**src/rtl/acc_pe_unit.sv**
```systemverilog
// Lane-wise accumulator (1x32 / 4x8 / 2x16) with OFF/ARM/ACC control and a small result FIFO.
// Results appear one cycle after the match cycle; full-buffer pushes without a pop are dropped (sticky overflow).
module acc_pe_unit #(
  parameter int NBIT       = 32,
  parameter int FIFO_DEPTH = 2
) (
  input  logic            clk_i,
  input  logic            rst_n_i,
  input  logic            reg_is_acc_i,
  input  logic [1:0]      reg_acc_vec_mode_i,
  input  logic [NBIT-1:0] reg_acc_init_i,
  input  logic            op_valid_i,
  input  logic [NBIT-1:0] op_data_i,
  input  logic            match_d_i,
  output logic            res_valid_o,
  output logic [NBIT-1:0] res_data_o,
  input  logic            res_ready_i,
  output logic            overflow_o,
  output logic            busy_o
);

  localparam int PW = (FIFO_DEPTH > 1) ? $clog2(FIFO_DEPTH) : 1;

  typedef enum logic [1:0] {ST_OFF, ST_ARM, ST_ACC} state_e;

  state_e          state_q, state_d;
  logic [NBIT-1:0] acc_q, acc_d;
  logic [NBIT-1:0] mem_q [FIFO_DEPTH];
  logic [PW-1:0]   wr_ptr_q, rd_ptr_q;
  logic [PW:0]     cnt_q, cnt_d;
  logic            ovf_q;

  logic [NBIT-1:0] operand, sum;
  logic            push, clr, pop, full, push_ok, drop;

  // Carries are cut at lane boundaries so each lane wraps independently.
  function automatic logic [NBIT-1:0] lane_add(input logic [NBIT-1:0] a,
                                               input logic [NBIT-1:0] b,
                                               input logic [1:0]      mode);
    logic [NBIT-1:0] s;
    s = '0;
    case (mode)
      2'b01:   for (int i = 0; i < NBIT/8; i++)  s[i*8 +: 8]   = a[i*8 +: 8]   + b[i*8 +: 8];
      2'b10:   for (int i = 0; i < NBIT/16; i++) s[i*16 +: 16] = a[i*16 +: 16] + b[i*16 +: 16];
      default: s = a + b;
    endcase
    return s;
  endfunction

  function automatic logic [PW-1:0] ptr_inc(input logic [PW-1:0] p);
    return (p == PW'(FIFO_DEPTH - 1)) ? '0 : p + 1'b1;
  endfunction

  assign operand = op_valid_i ? op_data_i : '0;
  assign sum     = lane_add(acc_q, operand, reg_acc_vec_mode_i);

  always_comb begin
    state_d = state_q;
    acc_d   = acc_q;
    push    = 1'b0;
    clr     = 1'b0;
    if (!reg_is_acc_i) begin
      state_d = ST_OFF;
      clr     = 1'b1;
    end else begin
      case (state_q)
        ST_OFF: begin
          state_d = ST_ARM;
          clr     = 1'b1;
        end
        ST_ARM: begin
          if (match_d_i) begin
            state_d = ST_ACC;
            acc_d   = lane_add(reg_acc_init_i, operand, reg_acc_vec_mode_i);
          end
        end
        ST_ACC: begin
          if (match_d_i) begin
            push  = 1'b1;
            acc_d = reg_acc_init_i;
          end else begin
            acc_d = sum;
          end
        end
        default: state_d = ST_OFF;
      endcase
    end
    if (clr) acc_d = '0;
  end

  assign pop     = res_valid_o && res_ready_i;
  assign full    = (cnt_q == (PW+1)'(FIFO_DEPTH));
  assign push_ok = push && (!full || pop);
  assign drop    = push && full && !pop;

  always_comb begin
    cnt_d = cnt_q;
    case ({push_ok, pop})
      2'b10:   cnt_d = cnt_q + 1'b1;
      2'b01:   cnt_d = cnt_q - 1'b1;
      default: cnt_d = cnt_q;
    endcase
  end

  always_ff @(posedge clk_i or negedge rst_n_i) begin
    if (!rst_n_i) begin
      state_q  <= ST_OFF;
      acc_q    <= '0;
      wr_ptr_q <= '0;
      rd_ptr_q <= '0;
      cnt_q    <= '0;
      ovf_q    <= 1'b0;
    end else begin
      state_q <= state_d;
      acc_q   <= acc_d;
      if (clr) begin
        wr_ptr_q <= '0;
        rd_ptr_q <= '0;
        cnt_q    <= '0;
        ovf_q    <= 1'b0;
      end else begin
        if (push_ok) wr_ptr_q <= ptr_inc(wr_ptr_q);
        if (pop)     rd_ptr_q <= ptr_inc(rd_ptr_q);
        cnt_q <= cnt_d;
        if (drop) ovf_q <= 1'b1;
      end
    end
  end

  // Storage needs no reset: the output is gated to zero while the buffer is empty.
  always_ff @(posedge clk_i) begin
    if (push_ok && !clr) mem_q[wr_ptr_q] <= sum;
  end

  assign res_valid_o = (cnt_q != '0);
  assign res_data_o  = res_valid_o ? mem_q[rd_ptr_q] : '0;
  assign overflow_o  = ovf_q;
  assign busy_o      = (state_q == ST_ACC) || res_valid_o;

endmodule

```
**config.mk**
```make
export PLATFORM = ihp-sg13g2
export DESIGN_NAME = acc_pe_unit
export DESIGN_NICKNAME = d
export VERILOG_FILES = /design/src/rtl/acc_pe_unit.sv
export SDC_FILE = /design/constraint.sdc
export NUM_CORES = 1
export LEC_CHECK = 0
export BUFFER_PORTS_ARGS = -buffer_cell sg13g2_buf_2
export CAP_MARGIN = 20
export CELL_PAD_IN_SITES_DETAIL_PLACEMENT = 1
export CELL_PAD_IN_SITES_GLOBAL_PLACEMENT = 1
export CORE_MARGIN = 25
export CORE_UTILIZATION = 48
export DETAILED_ROUTE_END_ITERATION = 7
export PLACE_DENSITY_LB_ADDON = 0.12
export REMOVE_ABC_BUFFERS = 1
export SLEW_MARGIN = 20
export SYNTH_ARGS = -nofsm -noshare
export SYNTH_HDL_FRONTEND = slang
export SYNTH_SLANG_ARGS = --single-unit
```
**constraint.sdc**
```tcl
create_clock -name clk_i -period 3.25 [get_ports clk_i]
set_input_delay 0.65 -clock clk_i [delete_from_list [all_inputs] [get_ports clk_i]]
set_output_delay 0.65 -clock clk_i [all_outputs]
set_load 0.005 [all_outputs]
```
==> results.md, run 1 <==
- Critical-path top delay cell: nor4_1
- Max VDD drop: 0.007908 V
- Max-Cap Viols: 0
- Slew Viols, Final: 0
- List of most frequent post-synthesis cells: o21ai_1, nand2_1, buf_1, a21oi_1, nor2_1
- DR iter-0 viols: 1,020
- Syn Inst Count: 1,983
- Syn_area_per_cell: ~12 sq um
- Status: complete, but fails checks
- Metal4 Routed Length: 3976 um
- Clock Pin Slew Worst Setup and Hold Paths: 0.03 ns
- TritonCTS clock tree: built
- First-pass GRT wire length: between 100,000 and 150,000 um
- CP Capture Type: flop
- Post-synth top area share: between 20% and 30%
- Post-CTS Setup Bufs: 0
- Flops & latches, synth: 103
- Setup repair after global routing missed its margin: false
- Final WL: 68,680 um
- Final min period: 2.886 ns
- Failing checks: fanout limit
- Wl on Metal2: 33,430 um
- Worst-Skew Late Latency: 0.31 ns
- Root buf cell: buf_8
- GRT Total Usage: 12.31%
- Vias per cell: between 6 and 7
- Clock tree buffer depth: 2
- Most frequent cell after synthesis: o21ai_1
- Initial antenna violation count: 0
- Synth Flop Type: dfrbpq_1
- Slew @ Worst Pin: 0.4745 ns
- Routed Metal3 length: 31,200 um
- Core area: 46,850 sq um
- Cells after DPL: 2,092
- Rel. slew slack: around 81%
- Post-Syn Area: around 23,000 sq um
- Tap Cells: 0
- Lkg Pwr: 1279 nW
- Cell Pwr Density: 169.0 nW/um^2
- Post-CTS Hold Buffers: 0
- WP buf/inv: 5
- Placer Congestion: 0.5378
- Clk sink count: 103
- Row cnt: 57
- # diodes: 0
- Synth cell types: 39
- Fraction of layout cells with a size suffix above 1: around 7.0%
- Area contributors post-synth: dfrbpq_1, o21ai_1, nand2_1
- Final hold violations: 0
- Cell chain of the critical path: buf_2 > buf_8 > buf_1 > and2_1 > xnor2_1 > nor4_1 > and3_1 > a221oi_1 > buf_1 > buf_1 > o21ai_1 > nand4_1 > a221oi_1 > xnor2_1 > mux2_1
- Initial Util: 48.75%
- Req. time, crit path: 3.42 ns
- Ports: 107
- CP startpoint kind: input pin
- Port Buffers: 106
- Finished Layout Cells: 2,118
- ANT nets after route: 0
- Setup_tns: 0 ns
- Crit-path max cell delay: 0.28 ns
- CP max FO: 8
- Initial DRT Pass Iterations: 5
- Largest net degree at the start of global routing: 17
- Crit path kind: input pin to flop
- Clock skew: 0.02075 ns
- Via count: 14,340
- Total CTS buffers: 17
- H-tree depth: 4
- Most used cell, CP: buf_1
- DRC: 0
- Yosys warns: 1
- Tcrit/Tclk final: 88.80%
- Vias in the first global route: 14,470
- Die area: approximately 72,000 sq um
- Setup violators final: 0
- CP delay by family, top: simple AND/OR/NAND/NOR gates
- Hold Path Class: flop to flop
- CTS-repair resized insts: 0
- Overflow after GRT: 0
- Layout Nets: 2,183
- Die W: about 270 um
- Synth area leader: dfrbpq_1
- Hpwl dp: about 57,000 um
- Area delta synth->final: 6.411%
- Max-fanout violation count: 1
- Fin Hold WS: 0.2829 ns
- Max Clk Rate: 346.5 MHz
- Post-synthesis sequential area ratio: 22.09%
- Die Y: approximately 270 um
- Critical Path AT: 3.06 ns
- DR WL/cell: 32.43 um
-- area by class of cell --
cell class	count	area, sq um
repair buffers	315	2529
tie cells	64	464.5
inverters	63	346.6
fillers	3657	22550
flip-flops and latches	103	5046
clock inverters	9	48.99
clock buffers	17	749.3
multi-input cells	1547	15120
-- sequential cells by signal, indices dropped and copies added, names as in the netlist --
register	flops
acc_q	32
mem_q	64
rd_ptr_q	1
overflow_o	1
cnt_q	2
wr_ptr_q	1
state_q	2
-- per-stage QoR --
stage	setup WS (ns)	util [%]	cell area, sq um	total power [mW]
after floorplan	0.3983	-	20980	2.528
after global placement	0.1743	50.17	23510	2.885
after detailed placement	0.05766	50.17	23510	2.922
after CTS	0.3741	51.88	24300	4.098
after global routing	0.07426	51.88	24300	4.278
final	0.3639	51.88	24300	4.107
-- layer usage --
metal	part of all wire (%)	track usage, %	vias up
Metal5	0.11	0	-
Metal4	5.8	0.5829	12
Metal3	45	19.88	522
Metal2	49	29.82	6800
Metal1	-	-	7004
-- logic make-up (layout without fill, tap and decap cells) --
family / Yosys count / after routing / share of synthesized area, %
DFF: 103 / 103 / 22.09
buffers and inverters: 332 / 404 / 11.68
AOI/OAI and AO/OA: 563 / 563 / 24.69
muxes: 20 / 20 / 1.597
other: 1 / 64 / 0.03178
and+or+nand+nor: 836 / 836 / 31.77
xor gates and xnor gates: 128 / 128 / 8.136
-- cells in the final DEF, fill, tap and decap left out, types with 64 or more instances in the layout --
master    Yosys  final
a21oi_1     146    146
a22oi_1      64     64
and2_1       65     65
buf_1       192    197
buf_2        54    116
dfrbpq_1    103    103
inv_1        61     70
nand2_1     246    246
nand2b_1     64     64
nand3_1      86     86
nor2_1      122    122
o21ai_1     263    263
tiehi         1     64
xnor2_1      81     81
-- tightest hold or removal path, stage by stage (launching register included) --
cell and delay, ns:
dfrbpq_1 0.17, a21oi_1 0.05, nor2_1 0.03
-- worst paths after layout --
check | from | to | slack, ns | cells past startpoint
min in group asynchronous | rst_n_i | acc_q[17]$_DFFE_PN0P_ | 0.55 | 1
max in group asynchronous | rst_n_i | acc_q[1]$_DFFE_PN0P_ | 1.88 | 4
setup reg to reg | acc_q[4]$_DFFE_PN0P_ | mem_q[0][25]$_DFFE_PP_ | 0.60 | 14
hold / removal | overflow_o$_DFFE_PN0P_ | overflow_o$_DFFE_PN0P_ | 0.28 | 2
hold reg to reg | overflow_o$_DFFE_PN0P_ | overflow_o$_DFFE_PN0P_ | 0.28 | 2
setup / recovery | op_valid_i | mem_q[0][18]$_DFFE_PP_ | 0.36 | 15
-- power breakdown --
group          switching (mW)  internal, mW  total, mW
Clock                   0.429         0.747       1.18
Sequential             0.0643          1.90       1.96
Combinational           0.618         0.352      0.970
Note: power is estimated with default switching activity, not from simulation.
==> inputs of run 2 (changes only) <==
==> constraint.sdc (replaced) <==
create_clock -name clk_i -period 3.25 [get_ports clk_i]
set_input_delay 0.4875 -clock clk_i [delete_from_list [all_inputs] [get_ports clk_i]]
set_output_delay 0.4875 -clock clk_i [all_outputs]
set_load 0.005 [all_outputs]
==> run 2 against run 1 <==
Net effect: the flow still finishes with violations (fanout limit); via count decreased by 1.1%; cell area decreased by 0.66%; hold slack improved by 0.00096 ns; critical path depth decreased by 1; clock skew decreased by 0.014 ns; maximum frequency increased by 5.5%.
==> results.md, run 2 (synthesis gave the netlist of run 1 again) <==
- Initial DRT Pass Iterations: 5
- Clock skew: 0.007178 ns
- Largest register FFs: 64
- Clock Pin Slew Worst Setup and Hold Paths: 0.03 ns
- Total CTS buffers: 17
- Crit path kind: input pin to flop
- Overflow after GRT: 0
- Setup_tns: 0 ns
- Port Buffers: 106
- Top flop regs: mem_q: 64 flops, acc_q: 32 flops
- Vias in the first global route: 14,180
- Final worst setup slack: between 0.5 and 0.6 ns
- Die Y: 268.1 um
- Pre-CTS WS: 0.2427 ns
- Post-CTS Setup Bufs: 0
- Status: complete, but fails checks
- Clock tree buffer depth: 2
- CP startpoint kind: input pin
- Die area: 71,900 sq um
- Fraction of layout cells with a size suffix above 1: approximately 6.9%
- Largest net degree at the start of global routing: 17
- Tcrit/Tclk final: 84.16%
- Slew @ Worst Pin: 0.5060 ns
- H-tree depth: 4
- Vias per cell: 6.756
- DR iter-0 viols: 1,155
- Hpwl dp: approximately 56,000 um
- Critical Path AT: 2.89 ns
- Metal4 Routed Length: 2684 um
- Rel. slew slack: 79.82%
- Wl on Metal2: 33,490 um
- Max-fanout violation count: 1
- Placer Congestion: 0.5236
- Max VDD drop: about 0.010 V
- Final hold violations: 0
- Max Clk Rate: roughly 370 MHz
- Failing checks: fanout limit
- Slew Viols, Final: 0
- Root buf cell: buf_8
- Row cnt: 57
- Req. time, crit path: roughly 3.4 ns
- Top Layer Used: Metal5
- Setup violators final: 0
- Lkg Pwr: 1289 nW
- Biggest register: mem_q
- Clk sink count: between 100 and 150
- Setup repair after global routing missed its margin: false
- Routed Metal3 length: about 32,000 um
- CP max FO: 8
- Via count: between 10,000 and 15,000
- Tot Pwr: 4.097 mW
- Final WL: 67,940 um
- Post-CTS Hold Buffers: 0
- Core area: ~47,000 sq um
- Max-Cap Viols: 0
- # diodes: 0
- Die W: 268.1 um
- First-pass GRT wire length: 102,600 um
- Ports: 107
- Final min period: roughly 2.7 ns
- DR WL/cell: 32.37 um
- GRT Total Usage: about an eighth
- CTS-repair resized insts: 0
- ANT nets after route: 0
- TritonCTS clock tree: built
- CP Capture Type: flop
- Cell Pwr Density: 169.7 nW/um^2
- Layout Utilization: 51.54%
- Layout Nets: 2,164
- Tap Cells: 0
- Initial Util: about half
- DRC: 0
- Most frequent cells in the layout: o21ai_1, nand2_1, buf_1
- Initial antenna violation count: 0
- Hold Path Class: flop to flop
- Most common cell after layout, fill and taps aside: o21ai_1
- Area delta synth->final: 5.712%
- Worst-Skew Late Latency: ~0.30 ns
run 2: path summary, 6_finish.rpt:
check | slack (ns) | cells past startpoint | endpoint | from
max in group asynchronous | 2.10 | 3 | acc_q[31]$_DFFE_PN0P_ | rst_n_i
min | 0.28 | 2 | mem_q[0][11]$_DFFE_PP_ | mem_q[0][11]$_DFFE_PP_
max | 0.51 | 14 | acc_q[27]$_DFFE_PN0P_ | op_valid_i
min in group asynchronous | 0.46 | 1 | acc_q[17]$_DFFE_PN0P_ | rst_n_i
min reg2reg | 0.28 | 2 | mem_q[0][11]$_DFFE_PP_ | mem_q[0][11]$_DFFE_PP_
max reg2reg | 0.59 | 13 | acc_q[25]$_DFFE_PN0P_ | acc_q[0]$_DFFE_PN0P_
run 2: area by class of cell:
| cell class | count | area (sq um) |
|---|---|---|
| tie | 64 | 464.5 |
| timing repair buffer | 296 | 2370 |
| clock inverter | 9 | 48.99 |
| fill | 3639 | 22710 |
| inverter | 63 | 346.6 |
| multi-input combinational | 1547 | 15120 |
| clock buffer | 17 | 749.3 |
| sequential | 103 | 5046 |
run 2: routing by layer:
layer	up-vias	GRT usage, %
Metal3	435	20.28
Metal5	-	0
Metal2	6780	28.59
Metal4	13	0.3985
Metal1	6953	-
run 2: worst max-delay path, cell delays in order:
cell and delay (ns):
buf_2 0.12, buf_1 0.17, buf_1 0.15, and2_1 0.17
nand2_1 0.11, nand4_1 0.18, a221oi_1 0.33, a221oi_1 0.28
nor3_1 0.26, a21oi_1 0.12, o21ai_1 0.16, nand4_1 0.14
nor2b_1 0.10, a221oi_1 0.11
run 2: where the power goes:
| part | internal, mW | switching [mW] |
|---|---|---|
| logic | 0.346 | 0.613 |
| clock network | 0.746 | 0.433 |
| registers | 1.90 | 0.0625 |
| total | 2.99 | 1.11 |
run 2: through the flow:
step                      area [sq um]  instances  hold WS, ns
after floorplan                  20980       1777       0.2626
after global placement           23350       2073       0.2728
after detailed placement         23350       2073       0.2771
after CTS                        24140       2099       0.2855
after global routing             24140       2099       0.3008
final                            24140       2099       0.2838
==> inputs of run 3 (changes only) <==
clock period = 2.6 ns   (was 3.25 ns; I/O delays follow)
==> run 3 against run 2 <==
Net effect: the run still ends with fanout limit unresolved; setup slack worse by 0.35 ns; clock-buffer cell count is the same; non-clock buffer count increased by 129; total power up 27%; highest routed layer unchanged.
==> results.md, run 3 (synthesis gave the netlist of run 1 again) <==
- Max Clk Rate: between 400 and 500 MHz
- RR Endpoint: acc_q[30]$_DFFE_PN0P_
- Row cnt: 57
- Most frequent cells in the layout: buf_1, o21ai_1, nand2_1
- Clk sink count: 103
- R2R depth: 12
- Rel. slew slack: about four fifths
- Vias in the first global route: 14,780
- Most common cell after layout, fill and taps aside: buf_1
- Total CTS buffers: 17
- Layout Utilization: 53.87%
- Clock skew: 0.01943 ns
- Req. time, crit path: around 2.8 ns
- Largest net degree at the start of global routing: 17
- Tcrit/Tclk final: 93.80%
- Slew Viols, Final: 0
- CP max FO: 6
- Failing checks: fanout limit
- Post-CTS Hold Buffers: 0
- CP Capture Type: flop
- DR WL/cell: 31.11 um
- Finished Layout Cells: between 2,000 and 2,500
- Max VDD drop: 0.003485 V
- Crit path kind: flop to flop
- DR iter-0 viols: 944
- Setup violators final: 0
- Biggest register: mem_q
- First-pass GRT wire length: approximately 110,000 um
- Post-CTS Setup Bufs: 0
- Setup repair after global routing missed its margin: false
- R2R Path Start: acc_q[0]$_DFFE_PN0P_
- Max-fanout violation count: 1
- Start point of the critical path: acc_q[0]$_DFFE_PN0P_
- Layout Nets: 2,293
- ANT nets after route: 0
- Core area: 46,850 sq um
- Slew @ Worst Pin: 0.4776 ns
- Overflow after GRT: 0
- TritonCTS clock tree: built
- Critical Path AT: 2.61 ns
- Vias per cell: 6.608
- Via count: 14,720
- GRT Total Usage: between 10% and 20%
- Hpwl dp: 57,230 um
- H-tree depth: 4
- DRC: 0
- Cell Pwr Density: between 200 and 250 nW/um^2
- Cells after DPL: 2,202
- Area delta synth->final: 10.50%
- # diodes: 0
- Initial DRT Pass Iterations: 5
- Worst R2R Setup Slack: 0.16 ns
- Hold Path Class: flop to flop
- Tap Cells: 0
- Placer Congestion: approximately 0.53
- Fraction of layout cells with a size suffix above 1: 8.528%
- Worst-Skew Late Latency: 0.31 ns
- Die area: approximately 72,000 sq um
- Initial antenna violation count: 0
- Final min period: 2.439 ns
- Largest register FFs: 64
- Final hold violations: 0
- Initial Util: 48.75%
- Port Buffers: 106
- Critical Path Sink: acc_q[30]$_DFFE_PN0P_
- Clock tree buffer depth: 2
- Die Y: between 200 and 300 um
- Ports: 107
- Lkg Pwr: 1210 nW
- Clock Pin Slew Worst Setup and Hold Paths: 0.03 ns
- Root buf cell: buf_8
- Die W: 268.1 um
- CTS-repair resized insts: 0
- CP startpoint kind: flop
- Max-Cap Viols: 0
- Top flop regs: mem_q: 64 flops, acc_q: 32 flops
- Final WL: between 60,000 and 70,000 um
- Status: complete, but fails checks
-- run 3: changes by cell type in the layout (fill, tap and decap cells not counted) --
cell	delta
buf_1	+84
buf_2	+36
buf_4	+6
buf_8	+3
-- run 3: worst min-delay path by stage --
stage	to	start	depth (start not counted)
3_5_place_dp	mem_q[0][6]$_DFFE_PP_	mem_q[0][6]$_DFFE_PP_	2
3_3_place_gp	mem_q[1][2]$_DFFE_PP_	mem_q[1][2]$_DFFE_PP_	2
5_1_grt	mem_q[1][4]$_DFFE_PP_	mem_q[1][4]$_DFFE_PP_	2
4_1_cts	mem_q[0][6]$_DFFE_PP_	mem_q[0][6]$_DFFE_PP_	2
2_1_floorplan	mem_q[1][30]$_DFFE_PP_	mem_q[1][30]$_DFFE_PP_	2
6_report	mem_q[0][6]$_DFFE_PP_	mem_q[0][6]$_DFFE_PP_	2
-- run 3: layer usage --
metal	vias up	track usage [%]	wire [um]
Metal2	6948	29.95	34130
Metal5	-	0	97
Metal1	7232	-	-
Metal4	15	0.5353	3740
Metal3	527	20.15	31350
-- run 3: area by class of cell --
class                   instances  area (sq um)
fillers                      3688         21610
multi-input cells            1547         15120
flip-flops and latches        103          5046
repair buffers                425          3464
clock buffers                  17         749.3
tie cells                      64         464.5
inverters                      63         346.6
clock inverters                 9         48.99
-- run 3: power breakdown --
group	internal, mW	switching, mW
clock network	0.933	0.552
registers	2.37	0.0766
logic	0.486	0.787
total	3.79	1.42
-- run 3: worst max-delay path, cell delays in order (launching register included) --
cell	delay, ns
dfrbpq_1	0.21
a21o_1	0.15
a221oi_1	0.23
or4_2	0.19
nand3b_1	0.14
a221oi_1	0.34
buf_1	0.24
nor4_1	0.10
o21ai_1	0.21
a21oi_1	0.11
a21oi_1	0.11
xnor2_1	0.17
a21oi_1	0.10
-- run 3: stage by stage --
step	setup TNS (ns)	area, sq um	total power [mW]	hold slack [ns]	setup WS [ns]
finish	0	25240	5.205	0.2834	0.1613
detailed placement	-0.06401	24440	3.706	0.2763	-0.02395
global route	0	25240	5.418	0.2991	0.003174
CTS	0	25240	5.199	0.2856	0.2138
floorplan	-6.115	20980	3.160	0.2626	-0.1435
global placement	0	24440	3.654	0.2713	0.04551
